$ cat config.mk
export PLATFORM = ihp-sg13g2
export DESIGN_NAME = mem_port_arbiter_flat
export DESIGN_NICKNAME = d
export VERILOG_FILES = /design/src/rtl/mem_port_arbiter_if.sv /design/src/rtl/mem_port_arbiter.sv /design/src/flat_wrapper.sv
export SDC_FILE = /design/constraint.sdc
export NUM_CORES = 1
export LEC_CHECK = 0
export CORE_MARGIN = 30
export CORE_UTILIZATION = 30
export DETAILED_ROUTE_END_ITERATION = 10
export DONT_BUFFER_PORTS = 1
export HOLD_SLACK_MARGIN = 0.15
export PLACE_DENSITY = 0.55
export SYNTH_ARGS = -nofsm -noshare
export SYNTH_HDL_FRONTEND = slang
export SYNTH_SLANG_ARGS = --single-unit
$ cat constraint.sdc
create_clock -name clk -period 2.7 [get_ports clk]
set_clock_uncertainty 0.1 [all_clocks]
set_input_delay 0.27 -clock clk [delete_from_list [all_inputs] [get_ports clk]]
set_output_delay 0.27 -clock clk [all_outputs]
set_load 0.05 [all_outputs]
$ cat src/rtl/mem_port_arbiter_if.sv
// rtl/mem_port_arbiter_if.sv - fetch/data requester and memory bus bundle for mem_port_arbiter
// Purpose: groups the fetch port (i_*), the data port (d_*), the timeout flag
//          and the single memory command port (mem_*) into one bundle.
// Modports:
//   master - arbiter view: takes requests and memory responses, drives
//            ready/rdata/err and the memory command.
//   slave  - environment view: drives requests and memory responses.
interface mem_port_arbiter_if #(
    parameter int ADDR_W = 32,
    parameter int DATA_W = 32
);
    logic                  i_req;
    logic [ADDR_W-1:0]     i_addr;
    logic [DATA_W-1:0]     i_rdata;
    logic                  i_ready;

    logic                  d_req;
    logic                  d_we;
    logic [ADDR_W-1:0]     d_addr;
    logic [DATA_W-1:0]     d_wdata;
    logic [DATA_W/8-1:0]   d_be;
    logic [DATA_W-1:0]     d_rdata;
    logic                  d_ready;

    logic                  err;

    logic                  mem_req;
    logic                  mem_we;
    logic [ADDR_W-1:0]     mem_addr;
    logic [DATA_W-1:0]     mem_wdata;
    logic [DATA_W/8-1:0]   mem_be;
    logic                  mem_ack;
    logic [DATA_W-1:0]     mem_rdata;

    modport master (
        input  i_req, i_addr, d_req, d_we, d_addr, d_wdata, d_be, mem_ack, mem_rdata,
        output i_rdata, i_ready, d_rdata, d_ready, err,
               mem_req, mem_we, mem_addr, mem_wdata, mem_be
    );

    modport slave (
        output i_req, i_addr, d_req, d_we, d_addr, d_wdata, d_be, mem_ack, mem_rdata,
        input  i_rdata, i_ready, d_rdata, d_ready, err,
               mem_req, mem_we, mem_addr, mem_wdata, mem_be
    );
endinterface

$ cat src/rtl/mem_port_arbiter.sv
// rtl/mem_port_arbiter.sv - fetch/data arbiter for a single-port unified memory
// Purpose: grants the memory to one requester at a time (data before fetch),
//          holds a registered command until mem_ack, returns rdata with a
//          one-cycle ready pulse, and aborts accesses that exceed TIMEOUT
//          busy cycles (ready + err, rdata forced to 0).
// Ports:
//   clk   - rising-edge clock
//   reset - synchronous, active-high
//   bus   - mem_port_arbiter_if.master (fetch port, data port, err, memory port)
module mem_port_arbiter #(
    parameter int ADDR_W  = 32,
    parameter int DATA_W  = 32,
    parameter int TIMEOUT = 64
) (
    input  logic                clk,
    input  logic                reset,
    mem_port_arbiter_if.master  bus
);
    localparam int BE_W  = DATA_W / 8;
    localparam int CNT_W = $clog2(TIMEOUT);
    localparam logic [CNT_W-1:0] WAIT_LAST = CNT_W'(TIMEOUT - 1);

    typedef enum logic [1:0] {
        S_IDLE  = 2'd0,
        S_IBUSY = 2'd1,
        S_DBUSY = 2'd2
    } state_t;

    state_t              state_q, state_d;
    logic [CNT_W-1:0]    wait_q, wait_d;
    logic                mem_req_q, mem_req_d;
    logic                cmd_we_q, cmd_we_d;
    logic [ADDR_W-1:0]   cmd_addr_q, cmd_addr_d;
    logic [DATA_W-1:0]   cmd_wdata_q, cmd_wdata_d;
    logic [BE_W-1:0]     cmd_be_q, cmd_be_d;

    logic busy;
    logic timeout_hit;
    logic done;

    // An ack on the last budgeted cycle still counts as a normal completion.
    assign busy        = (state_q != S_IDLE);
    assign timeout_hit = busy && !bus.mem_ack && (wait_q == WAIT_LAST);
    assign done        = busy && (bus.mem_ack || timeout_hit);

    always_ff @(posedge clk) begin
        if (reset) begin
            state_q <= S_IDLE;
        end else begin
            state_q <= state_d;
        end
    end

    always_comb begin
        state_d = state_q;
        case (state_q)
            S_IDLE: begin
                if (bus.d_req) begin
                    state_d = S_DBUSY;
                end else if (bus.i_req) begin
                    state_d = S_IBUSY;
                end
            end
            S_IBUSY, S_DBUSY: begin
                if (done) begin
                    state_d = S_IDLE;
                end
            end
            default: state_d = S_IDLE;
        endcase
    end

    // Command registers load only on the IDLE->busy transition and stay frozen
    // while busy, so requester input changes mid-access have no effect.
    always_comb begin
        cmd_we_d    = cmd_we_q;
        cmd_addr_d  = cmd_addr_q;
        cmd_wdata_d = cmd_wdata_q;
        cmd_be_d    = cmd_be_q;
        wait_d      = '0;
        mem_req_d   = (state_d != S_IDLE);
        if (state_q == S_IDLE) begin
            if (bus.d_req) begin
                cmd_we_d    = bus.d_we;
                cmd_addr_d  = bus.d_addr;
                cmd_wdata_d = bus.d_wdata;
                cmd_be_d    = bus.d_be;
            end else if (bus.i_req) begin
                cmd_we_d    = 1'b0;
                cmd_addr_d  = bus.i_addr;
                cmd_wdata_d = '0;
                cmd_be_d    = '0;
            end
        end else if (!bus.mem_ack) begin
            wait_d = wait_q + 1'b1;
        end
    end

    always_ff @(posedge clk) begin
        if (reset) begin
            wait_q      <= '0;
            mem_req_q   <= 1'b0;
            cmd_we_q    <= 1'b0;
            cmd_addr_q  <= '0;
            cmd_wdata_q <= '0;
            cmd_be_q    <= '0;
        end else begin
            wait_q      <= wait_d;
            mem_req_q   <= mem_req_d;
            cmd_we_q    <= cmd_we_d;
            cmd_addr_q  <= cmd_addr_d;
            cmd_wdata_q <= cmd_wdata_d;
            cmd_be_q    <= cmd_be_d;
        end
    end

    // Reset also masks the completion path so an access abandoned by reset
    // never reports ready or err, even if mem_ack lands in the reset cycle.
    always_comb begin
        bus.i_ready = 1'b0;
        bus.d_ready = 1'b0;
        bus.err     = 1'b0;
        bus.i_rdata = '0;
        bus.d_rdata = '0;
        if (!reset && done) begin
            bus.err = timeout_hit;
            if (state_q == S_IBUSY) begin
                bus.i_ready = 1'b1;
                bus.i_rdata = timeout_hit ? '0 : bus.mem_rdata;
            end else begin
                bus.d_ready = 1'b1;
                bus.d_rdata = timeout_hit ? '0 : bus.mem_rdata;
            end
        end
    end

    assign bus.mem_req   = mem_req_q;
    assign bus.mem_we    = cmd_we_q;
    assign bus.mem_addr  = cmd_addr_q;
    assign bus.mem_wdata = cmd_wdata_q;
    assign bus.mem_be    = cmd_be_q;
endmodule
$ cat src/flat_wrapper.sv
// flat-port wrapper written by rule: the top's interface ports become plain ports
module mem_port_arbiter_flat 
#(
    parameter int ADDR_W  = 32,
    parameter int DATA_W  = 32,
    parameter int TIMEOUT = 64
)
  (clk, reset, bus_i_req, bus_i_addr, bus_d_req, bus_d_we, bus_d_addr, bus_d_wdata, bus_d_be, bus_mem_ack, bus_mem_rdata, bus_i_rdata, bus_i_ready, bus_d_rdata, bus_d_ready, bus_err, bus_mem_req, bus_mem_we, bus_mem_addr, bus_mem_wdata, bus_mem_be);
  mem_port_arbiter_if #(.ADDR_W(ADDR_W), .DATA_W(DATA_W)) bus_i ();
  input  logic clk;
  input  logic reset;
  input wire logic [$bits(bus_i.i_req)-1:0] bus_i_req;
  input wire logic [$bits(bus_i.i_addr)-1:0] bus_i_addr;
  input wire logic [$bits(bus_i.d_req)-1:0] bus_d_req;
  input wire logic [$bits(bus_i.d_we)-1:0] bus_d_we;
  input wire logic [$bits(bus_i.d_addr)-1:0] bus_d_addr;
  input wire logic [$bits(bus_i.d_wdata)-1:0] bus_d_wdata;
  input wire logic [$bits(bus_i.d_be)-1:0] bus_d_be;
  input wire logic [$bits(bus_i.mem_ack)-1:0] bus_mem_ack;
  input wire logic [$bits(bus_i.mem_rdata)-1:0] bus_mem_rdata;
  output wire logic [$bits(bus_i.i_rdata)-1:0] bus_i_rdata;
  output wire logic [$bits(bus_i.i_ready)-1:0] bus_i_ready;
  output wire logic [$bits(bus_i.d_rdata)-1:0] bus_d_rdata;
  output wire logic [$bits(bus_i.d_ready)-1:0] bus_d_ready;
  output wire logic [$bits(bus_i.err)-1:0] bus_err;
  output wire logic [$bits(bus_i.mem_req)-1:0] bus_mem_req;
  output wire logic [$bits(bus_i.mem_we)-1:0] bus_mem_we;
  output wire logic [$bits(bus_i.mem_addr)-1:0] bus_mem_addr;
  output wire logic [$bits(bus_i.mem_wdata)-1:0] bus_mem_wdata;
  output wire logic [$bits(bus_i.mem_be)-1:0] bus_mem_be;
  assign bus_i.i_req = bus_i_req;
  assign bus_i.i_addr = bus_i_addr;
  assign bus_i.d_req = bus_d_req;
  assign bus_i.d_we = bus_d_we;
  assign bus_i.d_addr = bus_d_addr;
  assign bus_i.d_wdata = bus_d_wdata;
  assign bus_i.d_be = bus_d_be;
  assign bus_i.mem_ack = bus_mem_ack;
  assign bus_i.mem_rdata = bus_mem_rdata;
  assign bus_i_rdata = bus_i.i_rdata;
  assign bus_i_ready = bus_i.i_ready;
  assign bus_d_rdata = bus_i.d_rdata;
  assign bus_d_ready = bus_i.d_ready;
  assign bus_err = bus_i.err;
  assign bus_mem_req = bus_i.mem_req;
  assign bus_mem_we = bus_i.mem_we;
  assign bus_mem_addr = bus_i.mem_addr;
  assign bus_mem_wdata = bus_i.mem_wdata;
  assign bus_mem_be = bus_i.mem_be;
  mem_port_arbiter #(.ADDR_W(ADDR_W), .DATA_W(DATA_W), .TIMEOUT(TIMEOUT)) u_core (.clk(clk), .reset(reset), .bus(bus_i));
endmodule
$ cat ihp-sg13g2_excerpts/config.mk
# Excerpt of ihp-sg13g2/config.mk
# The design's config.mk overrides what is set with ?=.
export DONT_USE_CELLS += \
sg13g2_lgcp_1 \
sg13g2_sighold \
sg13g2_slgcp_1 \
sg13g2_dfrbp_2
export IO_PLACER_V ?= Metal2
export IO_PLACER_H ?= Metal3
export CORE_MARGIN ?= 17.5
export PLACE_DENSITY ?= 0.65
export MIN_ROUTING_LAYER    ?= Metal2
export MAX_ROUTING_LAYER    ?= Metal5
$ cat ihp-sg13g2_excerpts/tech.lef
# Excerpt of ihp-sg13g2/lef/sg13g2_tech.lef
LAYER Metal1
  TYPE ROUTING ;
  DIRECTION HORIZONTAL ;
  PITCH 0.42 ;
  WIDTH 0.16 ;
END Metal1
LAYER Metal2
  TYPE ROUTING ;
  DIRECTION VERTICAL ;
  PITCH 0.48 ;
  WIDTH 0.20 ;
END Metal2
LAYER Metal3
  TYPE ROUTING ;
  DIRECTION HORIZONTAL ;
  PITCH 0.42 ;
  WIDTH 0.20 ;
END Metal3
LAYER Metal4
  TYPE ROUTING ;
  DIRECTION VERTICAL ;
  PITCH 0.48 ;
  WIDTH 0.20 ;
END Metal4
LAYER Metal5
  TYPE ROUTING ;
  DIRECTION HORIZONTAL ;
  PITCH 0.42 ;
  WIDTH 0.20 ;
END Metal5
# Excerpt of ihp-sg13g2/lef/sg13g2_stdcell.lef
SITE CoreSite
  CLASS CORE ;
  SIZE 0.48 BY 3.78 ;
END CoreSite
$ cat ihp-sg13g2_excerpts/setRC.tcl
# Excerpt of ihp-sg13g2/setRC.tcl
# kohm/um and pF/um, for estimates until the routed wires are extracted.
set_layer_rc -layer Metal2 -resistance 2.53519E-03 -capacitance 1.69121E-04
set_layer_rc -layer Metal3 -resistance 1.54329E-03 -capacitance 1.82832E-04
set_layer_rc -layer Metal4 -resistance 6.31424E-04 -capacitance 1.66454E-04
set_layer_rc -layer Metal5 -resistance 6.84051E-04 -capacitance 8.57431E-05
set_wire_rc -signal -resistance 2.07259E-03 -capacitance 1.73072E-04
set_wire_rc -clock -resistance 2.48603E-03 -capacitance 1.44812E-04
$ cat ihp-sg13g2_excerpts/cells.lib
/* Parts of the Liberty data used for synthesis and timing (excerpt, values as in the source). It
   holds, for a selection of cell families, the type with the most total area after synthesis of the
   first run. It also covers part of the worst setup path after synthesis of the first run. Delay
   tables are given for some arcs of that path. Other cells, attributes and tables are omitted. */
/* ihp-sg13g2/lib/sg13g2_stdcell_typ_1p20V_25C.lib */
library (sg13g2_stdcell_typ_1p20V_25C) {
  delay_model : table_lookup;
  capacitive_load_unit (1,pf);
  leakage_power_unit : "1pW";
  time_unit : "1ns";
  voltage_unit : "1V";
  nom_temperature : 25;
  nom_voltage : 1.2;
  operating_conditions (sg13g2_stdcell_typ_1p20V_25C) {
    process : 1;
    temperature : 25;
    voltage : 1.2;
  }
  lu_table_template (TIMING_DELAY_7x7ds1) {
    variable_1 : input_net_transition;
    variable_2 : total_output_net_capacitance;
  }
  cell (sg13g2_and2_1) {
    area : 9.072;
    cell_leakage_power : 137.61;
    pin (X) {
      direction : "output";
      function : "(A*B)";
    }
    pin (A) {
      direction : "input";
      capacitance : 0.00254256;
    }
    pin (B) {
      direction : "input";
      capacitance : 0.00253612;
    }
  }
  cell (sg13g2_buf_1) {
    area : 7.2576;
    pin (X) {
      direction : "output";
      function : "A";
      timing () {
        related_pin : "A";
        timing_sense : positive_unate;
        timing_type : combinational;
        cell_fall (TIMING_DELAY_7x7ds1) {
          index_1 ("0.0186, 0.0966, 0.174, 0.3294, 0.6408, 1.263, 2.5074");
          index_2 ("0.001, 0.0234, 0.039, 0.0648, 0.108, 0.18, 0.3");
          values ( \
            "0.0526983, 0.107891, 0.142774, 0.200168, 0.296146, 0.455843, 0.722237", \
            "0.0854813, 0.142136, 0.177085, 0.234525, 0.330515, 0.491617, 0.756459", \
            "0.105421, 0.163464, 0.198522, 0.256115, 0.352066, 0.511884, 0.778005", \
            "0.132725, 0.194589, 0.229552, 0.287209, 0.383192, 0.54323, 0.809102", \
            "0.16867, 0.237272, 0.27227, 0.32979, 0.425438, 0.585066, 0.851331", \
            "0.212305, 0.292907, 0.329177, 0.387075, 0.482603, 0.641712, 0.908017", \
            "0.262584, 0.362418, 0.402889, 0.463657, 0.559591, 0.719389, 0.985341" \
          );
        }
      }
    }
    pin (A) {
      direction : "input";
      capacitance : 0.00226339;
    }
  }
  cell (sg13g2_dfrbpq_1) {
    area : 48.9888;
    cell_leakage_power : 510.516;
    pin (Q) {
      direction : "output";
      function : "IQ";
    }
    pin (CLK) {
      direction : "input";
      capacitance : 0.00276968;
    }
    pin (D) {
      direction : "input";
      capacitance : 0.00141962;
    }
    pin (RESET_B) {
      direction : "input";
      capacitance : 0.00508666;
    }
    ff (IQ,IQN) {
      clear : "RESET_B'";
      clocked_on : "CLK";
      next_state : "D";
    }
  }
  cell (sg13g2_nor2_1) {
    area : 7.2576;
    cell_leakage_power : 82.9235;
    pin (Y) {
      direction : "output";
      function : "!(A+B)";
    }
    pin (A) {
      direction : "input";
      capacitance : 0.00304068;
    }
    pin (B) {
      direction : "input";
      capacitance : 0.00291906;
    }
  }
  cell (sg13g2_nor3_1) {
    area : 9.072;
    pin (Y) {
      direction : "output";
      function : "!(A+B+C)";
      timing () {
        related_pin : "C";
        timing_sense : negative_unate;
        timing_type : combinational;
        cell_rise (TIMING_DELAY_7x7ds1) {
          index_1 ("0.0186, 0.0966, 0.174, 0.3294, 0.6408, 1.263, 2.5074");
          index_2 ("0.001, 0.0234, 0.039, 0.0648, 0.108, 0.18, 0.3");
          values ( \
            "0.05497, 0.255903, 0.392517, 0.618077, 0.995398, 1.62475, 2.67217", \
            "0.079928, 0.28532, 0.42247, 0.648649, 1.02742, 1.6559, 2.70405", \
            "0.0963977, 0.315647, 0.452484, 0.678887, 1.0568, 1.68655, 2.73439", \
            "0.11943, 0.375461, 0.516709, 0.74326, 1.12112, 1.75048, 2.79877", \
            "0.152682, 0.473243, 0.633798, 0.873176, 1.25466, 1.88333, 2.93113", \
            "0.200094, 0.611651, 0.809913, 1.09075, 1.50509, 2.14683, 3.19143", \
            "0.268871, 0.802406, 1.05985, 1.41127, 1.91209, 2.6306, 3.7215" \
          );
        }
      }
    }
    pin (A) {
      direction : "input";
      capacitance : 0.00301098;
    }
    pin (B) {
      direction : "input";
      capacitance : 0.00302226;
    }
    pin (C) {
      direction : "input";
      capacitance : 0.00289876;
    }
  }
}
Cells and area after synthesis of the first run, for the excerpt's cell types
- cells by type (cell ; number ; area of all instances (um^2)):
    dfrbpq_1 ; 78 ; 3821.1
    nor2_1 ; 100 ; 725.8
    and2_1 ; 66 ; 598.8
    nor3_1 ; 24 ; 217.7
    buf_1 ; 8 ; 58.1
    other types (23) ; 146 ; 2050.7
    all cells ; 422 ; 7472.1

Worst setup path after synthesis of the first run, arc by arc
Ideal clock, no wire load.
- path kind: input to output
- input arrival: 0.2700 ns
- arc by arc (cell ; timing arc ; edges ; input transition (ns) ; output load (pF) ; arc delay (ns) ; output arrival (ns)):
    buf_2 ; A->X ; fall->fall ; 0.0000 ; 0.0262 ; 0.0861 ; 0.3561
    or3_1 ; A->X ; fall->fall ; 0.0518 ; 0.0022 ; 0.1486 ; 0.5047
    buf_1 ; A->X ; fall->fall ; 0.0322 ; 0.0210 ; 0.1079 ; 0.6126
    nor3_1 ; C->Y ; fall->rise ; 0.0730 ; 0.0500 ; 0.5098 ; 1.1224
- arrival: 1.1224 ns
- required time: 2.3300 ns
- slack: 1.2076 ns

==> results by group, run 1 <==
Worst hold path
  • Hold Path Origin: bus_d_req
  • Min-delay worst type: primary input to flop

Synth
  • Commonest cells post-synth: nor2_1 (100), dfrbpq_1 (78), and2_1 (66)
  • Yosys reg bits: 78
  • Avg Cell Area, Syn: 17.7 sq um
  • Mapped Cells: 422
  • Post-synth top area cell: dfrbpq_1
  • Count leader, synth: nor2_1
  • Share of the synthesized area in the top cell type: 51.1%
  • Seq/Total Area, Yosys: 51.1%
  • Top cells by area, synth: dfrbpq_1 (51%), nor2_1 (9.7%), and2_1 (8.0%)
  • YS warnings: 1
  • Netlist Area Pre-Place: 7470 sq um
  • Synth Flop Type: dfrbpq_1
  • Yosys cell types: 28

Clocking
  • H-tree depth: 4
  • Max clock buf depth: 2
  • Clock transition time at the flip-flop clock pins of the worst setup and hold paths: 0.03 ns
  • Worst-Skew Late Latency: 0.30 ns
  • Clock Sinks: 78
  • CTS tree: done
  • Num CTS Buffers: 17
  • Root buffer cell: buf_8

Routing
  • Drt pass-1 iters: 4
  • Metal4 WL: 422 um
  • DRC: 0
  • Routed wire per std cell: 40.0 um
  • DRT iter0 DRCs: 173
  • Vias/cell: 5.76
  • Detailed Route WL: 25100 um
  • DR WL Metal3: 10600 um
  • Antenna Nets Post-Route: 0
  • Routed via count: 3616
  • WL Metal2: 14100 um

Pwr
  • P_leak: 964 nW
  • Maximum VDD drop: 5370 uV
  • Power per cell area: 340 nW/um^2

Critical path
  • Reg2reg start: u_core.state_q[1]$_SDFF_PP0_
  • Crit. Startpoint: reset
  • CP Data Required Time: 2.33 ns
  • Max incr delay on CP: 0.38 ns
  • R2r setup slk: 0.94 ns
  • Crit path cell chain: dlygate4sd3_1, buf_1, buf_2, nor2_2, nand2_1, nor2_2, buf_1, buf_1, buf_1, and2_2
  • Worst-path maximum fanout: 48
  • Top cell by count, worst path: buf_1
  • Worst EP arrival: 2.05 ns
  • Worst setup SP type: primary input
  • CP Capture Type: output pin
  • CP Class: primary input to output pin
  • Crit-path slowest cell: dlygate4sd3_1

Placement
  • Global placement routability congestion: 0.588
  • # port buffers: 0
  • Placed cell area: 7700 sq um
  • DP HPWL: 18700 um
  • Worst Setup Slack post-DPL: 0.914 ns

Timing
  • Max Freq: 413 MHz
  • Pins over their fanout limit: 1
  • Slew at the pin closest to its max-slew limit: 0.758 ns
  • Setup TNS: 0 ns
  • Fin. Hold Viols: 0
  • RSZ-0062 raised after global routing: false
  • Rel. slew slack: 69.8%
  • Setup Viol. Count Final: 0
  • Min Tclk post-route: 2.42 ns
  • Setup ws final: 0.279 ns
  • Period utilisation layout: 89.7%
  • Slew Viols, Final: 0

Floorplan
  • Tap cell count: 0
  • Die Ht: 218 um
  • Core region area: 24400 sq um
  • Initial Util: 30.6%
  • Die X: 218 um
  • FP Rows: 41
  • Die area: 47500 sq um
  • I/O pin cnt: 275

Cells and area
  • Multi-input logic area: 3110 sq um
  • Layout cell share with drive strength beyond 1: 8.28%
  • Antenna cell count: 0
  • Register area: 3820 sq um
  • Final instance area: 10300 sq um
  • Fillers: 1445
  • Final Net Count: 766
  • Area grow syn2layout: 38.2%

Global routing
  • First-pass GRT wire length: 34400 um
  • Grt ovf: 0
  • Initial antenna violation count: 0
  • Total Routing Usage GR: 6.82%
  • Pin count of the biggest net entering global routing: 49
  • Vias in the first global route: 3777

Job
  • Max-Cap Viols: 0

Run status
  • Status: complete, but fails checks
  • Failing checks: max-fanout violations
[layout by cell type (no fill, tap or decap), types with 2 or more instances in the layout]
cell type and count:
tiehi 78, nand2_1 3, a21oi_1 3, and2_2 8, and2_1 58, nand3_1 2, buf_1 32, nor2_1 100
buf_16 16, dlygate4sd3_1 111, nor3_2 11, inv_1 5, xor2_1 2, o21ai_1 2, nor2_2 14, xnor2_1 3
dfrbpq_1 78, a22oi_1 37, mux2_1 32, nor3_1 24
[layout make-up]
type / instances / share of cell area, %
sequential: 78 / 37.0
multi-input combinational: 306 / 30.1
timing repair buffer: 144 / 19.9
clock buffer: 17 / 7.26
tie: 78 / 5.48
inverter: 3 / 0.158
clock inverter: 2 / 0.105
[what timing repair did]
action,in CTS,in global routing
hold endpoints to repair,78,12
setup buffers,0,0
hold buffers,104,7
resized for setup,0,9
endpoints found under the setup margin,0,8
[sequential cells by signal, summed over array words and instances (netlist names)]
register              count
u_core.bus.mem_addr      32
u_core.bus.mem_be         4
u_core.bus.mem_req        1
u_core.bus.mem_wdata     32
u_core.bus.mem_we         1
u_core.state_q            2
u_core.wait_q             6
[path summary, 6_finish.rpt]
kind,to,cells past startpoint
max reg2reg,u_core.bus.mem_wdata[21]$_SDFFE_PP0P_,7
min,u_core.bus.mem_req$_SDFF_PP0_,4
max,bus_i_rdata[25],10
min reg2reg,u_core.wait_q[0]$_SDFF_PP0_,1
[logic make-up after synthesis]
kind of cell	Yosys count	synth area share (%)
and+or+nand+nor	227	26.7
DFF	78	51.1
AOI/OAI and AO/OA	42	5.98
buffers and inverters	37	7.36
muxes	32	7.77
xor gates and xnor gates	5	0.971
other	1	0.0971
[through the flow]
| step | power (W) | hold WS (ns) | instances | util [%] |
|---|---|---|---|---|
| final | 0.00351 | 0.141 | 628 | 42.3 |
| after global routing | 0.00363 | 0.166 | 628 | 42.3 |
| after floorplan | 0.00209 | 0.181 | 499 | - |
| after detailed placement | 0.00211 | 0.201 | 493 | 31.6 |
| after global placement | 0.00210 | 0.199 | 493 | 31.6 |
| after CTS | 0.00352 | 0.00102 | 616 | 41.6 |
[power breakdown]
group	internal, W	switching, W
sequential	0.00167	0.000190
clock	0.000888	0.000388
combinational	0.000199	0.000171
[per-layer routing]
| metal | track usage [%] | up-vias | part of all wire [%] |
|---|---|---|---|
| Metal1 | - | 1799 | - |
| Metal2 | 17.4 | 1751 | 56 |
| Metal3 | 10.5 | 66 | 42 |
| Metal4 | 0.0910 | 0 | 1.7 |
| Metal5 | 0 | - | 0 |
[worst max-delay path: cells and delay by family]
kind | cells | cell delay [ns]
AND/OR/NAND/NOR | 4 | 0.55
buffers and inverters | 6 | 1.20
Power figures use the tool's default switching activity.
==> run 2: changes to the inputs <==
Settings changed: MAX_ROUTING_LAYER from default to Metal4.
==> results by group, run 2 (same netlist as run 1, synthesis figures left out) <==
Critical path
  • CP Data Required Time: 2.33 ns (about the same)
  • Worst setup SP type: primary input
  • CP bufs+invs: 6 (unchanged)
  • Worst-path maximum fanout: 48 (unchanged)
  • CP Class: primary input to output pin
  • Crit-path slowest cell: dlygate4sd3_1
  • Delay-heaviest family, CP: buffers and inverters
  • Worst EP arrival: 2.05 ns (about the same)
  • Max incr delay on CP: 0.38 ns (about the same)
  • Top cell by count, worst path: buf_1
  • Crit path cell chain: dlygate4sd3_1, buf_1, buf_2, nor2_2, nand2_1, nor2_2, buf_1, buf_1, buf_1, and2_2
  • CP Capture Type: output pin

Timing
  • Slew at the pin closest to its max-slew limit: 0.758 ns (+0.00000775 ns)
  • Pins over their fanout limit: 1 (unchanged)
  • Setup TNS: 0 ns (unchanged)
  • Max Freq: 413 MHz (about the same)
  • Fin. Hold Viols: 0 (unchanged)
  • Setup Viol. Count Final: 0 (unchanged)
  • Period utilisation layout: 89.7% (about the same)
  • Slew Viols, Final: 0 (unchanged)
  • RSZ-0062 raised after global routing: false
  • Min Tclk post-route: 2.42 ns (-0.00000900 ns)
  • Rel. slew slack: 69.8% (about the same)

Routing
  • Detailed Route WL: 25100 um (about the same)
  • Antenna Nets Post-Route: 0 (unchanged)
  • Routed via count: 3596 (-0.55%)
  • Routed wire per std cell: 40.0 um (about the same)
  • DRC: 0 (unchanged)
  • DRT iter0 DRCs: 184 (+6.4%)
  • Vias/cell: 5.73 (-0.55%)
  • Drt pass-1 iters: 4 (unchanged)

Cells and area
  • Fillers: 1445 (unchanged)
  • Register area: 3820 sq um (unchanged)
  • Antenna cell count: 0 (unchanged)
  • Multi-input logic area: 3110 sq um (unchanged)
  • Core Util, Final: 42.3% (unchanged)
  • Layout cell share with drive strength beyond 1: 8.28% (unchanged)
  • Final instance area: 10300 sq um (unchanged)
  • Most frequent cells in the layout: dlygate4sd3_1 (111), nor2_1 (100), dfrbpq_1 (78), tiehi (78), and2_1 (58)
  • Most common cell after layout, fill and taps aside: dlygate4sd3_1
  • Final Net Count: 766 (unchanged)
  • Area grow syn2layout: 38.2% (unchanged)

Clocking
  • # Post-CTS Setup Buffers: 0 (unchanged)
  • Clock transition time at the flip-flop clock pins of the worst setup and hold paths: 0.03 ns (about the same)
  • CTS tree: done
  • Max clock buf depth: 2 (unchanged)
  • H-tree depth: 4 (unchanged)
  • Clock Sinks: 78 (unchanged)
  • Num CTS Buffers: 17 (unchanged)
  • Worst-Skew Late Latency: 0.30 ns (about the same)
  • Root buffer cell: buf_8

Run status
  • Failing checks: max-fanout violations
  • Status: complete, but fails checks

Global routing
  • Total Routing Usage GR: 9.45% (+2.6 points)
  • Initial antenna violation count: 0 (unchanged)
  • Vias in the first global route: 3778 (+0.026%)
  • Pin count of the biggest net entering global routing: 49 (unchanged)
  • Grt ovf: 0 (unchanged)
  • First-pass GRT wire length: 34600 um (+0.59%)

Placement
  • DP HPWL: 18700 um (unchanged)
  • # port buffers: 0 (unchanged)
  • Global placement routability congestion: 0.740 (+26%)
  • Placed cell area: 7700 sq um (unchanged)

Floorplan
  • I/O pin cnt: 275 (unchanged)
  • Core region area: 24400 sq um (unchanged)
  • Die X: 218 um (unchanged)
  • Tap cell count: 0 (unchanged)
  • Initial Util: 30.6% (unchanged)
  • Die area: 47500 sq um (unchanged)
  • Die Ht: 218 um (unchanged)
  • FP Rows: 41 (unchanged)

Pwr
  • Part of the power in registers: 53.1% (about the same)
  • Tot Pwr: 0.00351 W (about the same)
  • P_leak: 964 nW (unchanged)
  • Sw power: 0.000745 W (-0.45%)
  • Power per cell area: 340 nW/um^2 (about the same)
  • Internal power: 0.00276 W (about the same)
  • Power share of the clock group: 36.3% (about the same)
  • Power share of the combinational group: 10.5% (about the same)
  • Maximum VDD drop: 5360 uV (-0.23%)
  • Sw frac: 21.2% (-0.075 points)

Worst hold path
  • Min-delay worst type: primary input to flop

Job
  • Max-Cap Viols: 0 (unchanged)
run 2: cell counts in the layout (fill, tap and decap cells not counted):
No cell type changed its count.
run 2: what timing repair did:
| action | 4_1_cts | 5_1_grt |
|---|---|---|
| hold buffers | 104 | 7 |
| resized for setup | 0 | 9 |
| endpoints found under the setup margin | 0 | 8 |
| endpoints found under the hold margin | 78 | 12 |
run 2: power by group through the flow:
stage,registers (W),logic (W),clock network (W)
after global routing,0.00187,0.000404,0.00135
final,0.00186,0.000369,0.00127
after floorplan,0.00185,0.000241,0
after detailed placement,0.00188,0.000228,0
after global placement,0.00188,0.000223,0
after CTS,0.00187,0.000350,0.00130
run 2: cell type report:
cell class              instances  area share, %
multi-input cells             306           30.1
clock inverters                 2          0.105
inverters                       3          0.158
repair buffers                144           19.9
tie cells                      78           5.48
flip-flops and latches         78           37.0
clock buffers                  17           7.26
run 2: tightest hold or removal path, cell delays in order:
cell and delay (ns):
nor2_2 0.07, nor2_1 0.04, a21oi_1 0.05, o21ai_1 0.07
run 2: final timing paths:
check                                                      endpoint  cells after the start  slack [ns]                         start
worst min register to register          u_core.wait_q[0]$_SDFF_PP0_                      1        0.21   u_core.wait_q[0]$_SDFF_PP0_
worst max register to register  u_core.bus.mem_addr[9]$_SDFFE_PP0P_                      7        0.94  u_core.state_q[1]$_SDFF_PP0_
worst min-delay path                  u_core.bus.mem_req$_SDFF_PP0_                      4        0.14                     bus_d_req
worst max-delay path                                bus_i_rdata[30]                     10        0.28                         reset
run 2: metrics by stage:
step	std cells	setup WS [ns]	hold slack [ns]
floorplan	499	1.21	0.181
global placement	493	0.978	0.199
detailed placement	493	0.914	0.201
CTS	616	0.0493	0.00102
global route	628	0.0125	0.167
finish	628	0.279	0.137
run 2: metal layers:
metal	share of wire, %	global-route usage (%)	routed length, um	up-vias
Metal1	-	-	-	1802
Metal4	1.8	0.0910	445	0
Metal2	56	17.5	14100	1722
Metal5	0	-	0	-
Metal3	42	10.5	10500	72
==> run 3: changes to the inputs <==
Settings changed: PLACE_DENSITY 0.55 to default.
==> results by group, run 3 (same netlist as run 1, synthesis figures left out) <==
Placement
  • DP HPWL: 18500 um (-1.3%)
  • Global placement routability congestion: 0.742 (+0.26%)
  • # port buffers: 0 (unchanged)
  • Worst Setup Slack post-DPL: 1.16 ns (+0.248 ns)

Critical path
  • Reg2Reg Depth: 8 (+1)
  • CP Class: primary input to output pin
  • Worst EP arrival: 1.95 ns (-0.10 ns)
  • CP endpoint: bus_i_rdata[21]
  • R2r setup slk: 0.85 ns (-0.09 ns)
  • Worst-path maximum fanout: 23 (-52%)
  • Worst r2r dst: u_core.bus.mem_wdata[12]$_SDFFE_PP0P_
  • CP Capture Type: output pin
  • CP Data Required Time: 2.33 ns (about the same)
  • Crit. Startpoint: reset
  • Reg2reg start: u_core.state_q[1]$_SDFF_PP0_
  • Worst setup SP type: primary input

Floorplan
  • Die area: 47500 sq um (unchanged)
  • Die X: 218 um (unchanged)
  • FP Rows: 41 (unchanged)
  • Tap cell count: 0 (unchanged)
  • Die Ht: 218 um (unchanged)
  • I/O pin cnt: 275 (unchanged)
  • Initial Util: 30.6% (unchanged)
  • Core region area: 24400 sq um (unchanged)

Clocking
  • Post-CTS sizing: 0 (unchanged)
  • Clock Sinks: 78 (unchanged)
  • CTS tree: done
  • H-tree depth: 4 (unchanged)
  • Root buffer cell: buf_8
  • # Post-CTS Setup Buffers: 0 (unchanged)
  • Max clock buf depth: 2 (unchanged)
  • Hold Buf Count CTS: 104 (unchanged)
  • Worst-Skew Late Latency: 0.30 ns (about the same)
  • Clock transition time at the flip-flop clock pins of the worst setup and hold paths: 0.03 ns (about the same)
  • Num CTS Buffers: 17 (unchanged)

Routing
  • Antenna Nets Post-Route: 0 (unchanged)
  • Routed via count: 3688 (+2.6%)
  • Detailed Route WL: 25300 um (+0.87%)
  • Vias/cell: 5.71 (-0.30%)
  • Routed wire per std cell: 39.2 um (-1.9%)
  • DRC: 0 (unchanged)
  • DRT iter0 DRCs: 204 (+11%)
  • Drt pass-1 iters: 4 (unchanged)

Run status
  • Failing checks: max-fanout violations
  • Status: complete, but fails checks

Global routing
  • First-pass GRT wire length: 33500 um (-3.1%)
  • Pin count of the biggest net entering global routing: 53 (+8.2%)
  • Grt ovf: 0 (unchanged)
  • Vias in the first global route: 3683 (-2.5%)
  • Initial antenna violation count: 0 (unchanged)
  • Total Routing Usage GR: 9.23% (-0.22 points)

Pwr
  • Power per cell area: 333 nW/um^2 (-2.0%)
  • Maximum VDD drop: 2540 uV (-53%)
  • P_leak: 962 nW (-0.22%)
  • Tot Pwr: 0.00350 W (-0.11%)

Cells and area
  • Most frequent cells in the layout: dlygate4sd3_1 (120), nor2_1 (100), dfrbpq_1 (78), tiehi (78), and2_1 (66)
  • Most common cell after layout, fill and taps aside: dlygate4sd3_1
  • Fillers: 1399 (-3.2%)
  • Area grow syn2layout: 40.8%
  • Antenna cell count: 0 (unchanged)
  • Layout cell share with drive strength beyond 1: 6.81% (-1.5 points)
  • Final Net Count: 784 (+2.3%)

Timing
  • Slew Viols, Final: 0 (unchanged)
  • Slew at the pin closest to its max-slew limit: 0.719 ns (-0.0388 ns)
  • Hold_ws: 0.148 ns (+0.0107 ns)
  • Fin. Hold Viols: 0 (unchanged)
  • Setup ws final: 0.379 ns (+0.100 ns)
  • Pins over their fanout limit: 1 (unchanged)
  • Setup Viol. Count Final: 0 (unchanged)
  • Period utilisation layout: 86.0% (-3.7 points)
  • RSZ-0062 raised after global routing: false
  • Rel. slew slack: 71.3% (+1.5 points)
  • Min Tclk post-route: 2.32 ns (-0.100 ns)
  • Max Freq: 431 MHz (+4.3%)
  • Setup TNS: 0 ns (unchanged)

Job
  • Max-Cap Viols: 0 (unchanged)

Worst hold path
  • Worst hold path depth: 4 (unchanged)
  • Min-delay worst type: primary input to flop
run 3: routing by layer:
layer,routed length [um],GRT usage [%]
Metal2,14200,17.0
Metal3,10400,10.4
Metal4,717,0.0182
Metal5,0,-
run 3: how the worst min path moves through the flow:
stage / from / end / slack (ns)
after CTS: bus_mem_ack / u_core.state_q[1]$_SDFF_PP0_ / 0.06
after global placement: u_core.wait_q[0]$_SDFF_PP0_ / u_core.wait_q[0]$_SDFF_PP0_ / 0.20
after global routing: bus_d_req / u_core.bus.mem_req$_SDFF_PP0_ / 0.15
after detailed placement: u_core.wait_q[0]$_SDFF_PP0_ / u_core.wait_q[0]$_SDFF_PP0_ / 0.21
after floorplan: u_core.wait_q[0]$_SDFF_PP0_ / u_core.wait_q[0]$_SDFF_PP0_ / 0.18
final: bus_d_req / u_core.bus.mem_req$_SDFF_PP0_ / 0.15
run 3: cell type report:
| class | instances | area, sq um | area share, % |
|---|---|---|---|
| clock buffer | 17 | 749 | 7.12 |
| clock inverter | 2 | 10.9 | 0.103 |
| inverter | 3 | 16.3 | 0.155 |
| multi-input combinational | 306 | 3100 | 29.4 |
| sequential | 78 | 3820 | 36.3 |
| tie | 78 | 566 | 5.38 |
| timing repair buffer | 162 | 2270 | 21.5 |
run 3: through the flow:
stage	utilization [%]	std cells	area, sq um
final	43.1	646	10500
after global routing	43.1	646	10500
after CTS	41.7	618	10200
after detailed placement	31.6	495	7720
after global placement	31.6	495	7720
after floorplan	-	499	8030
run 3: worst max-delay path: stages:
cell and delay (ns):
dlygate4sd3_1 0.37, buf_1 0.15, buf_1 0.23, nor2_2 0.12, nand2_1 0.10, nor2_2 0.09
buf_1 0.16, buf_1 0.17, and2_1 0.28
run 3: power breakdown:
part           total (W)  internal, W  switching (W)
combinational   0.000377     0.000198       0.000179
sequential       0.00187      0.00167       0.000192
clock            0.00126     0.000888       0.000370
total            0.00350      0.00276       0.000741
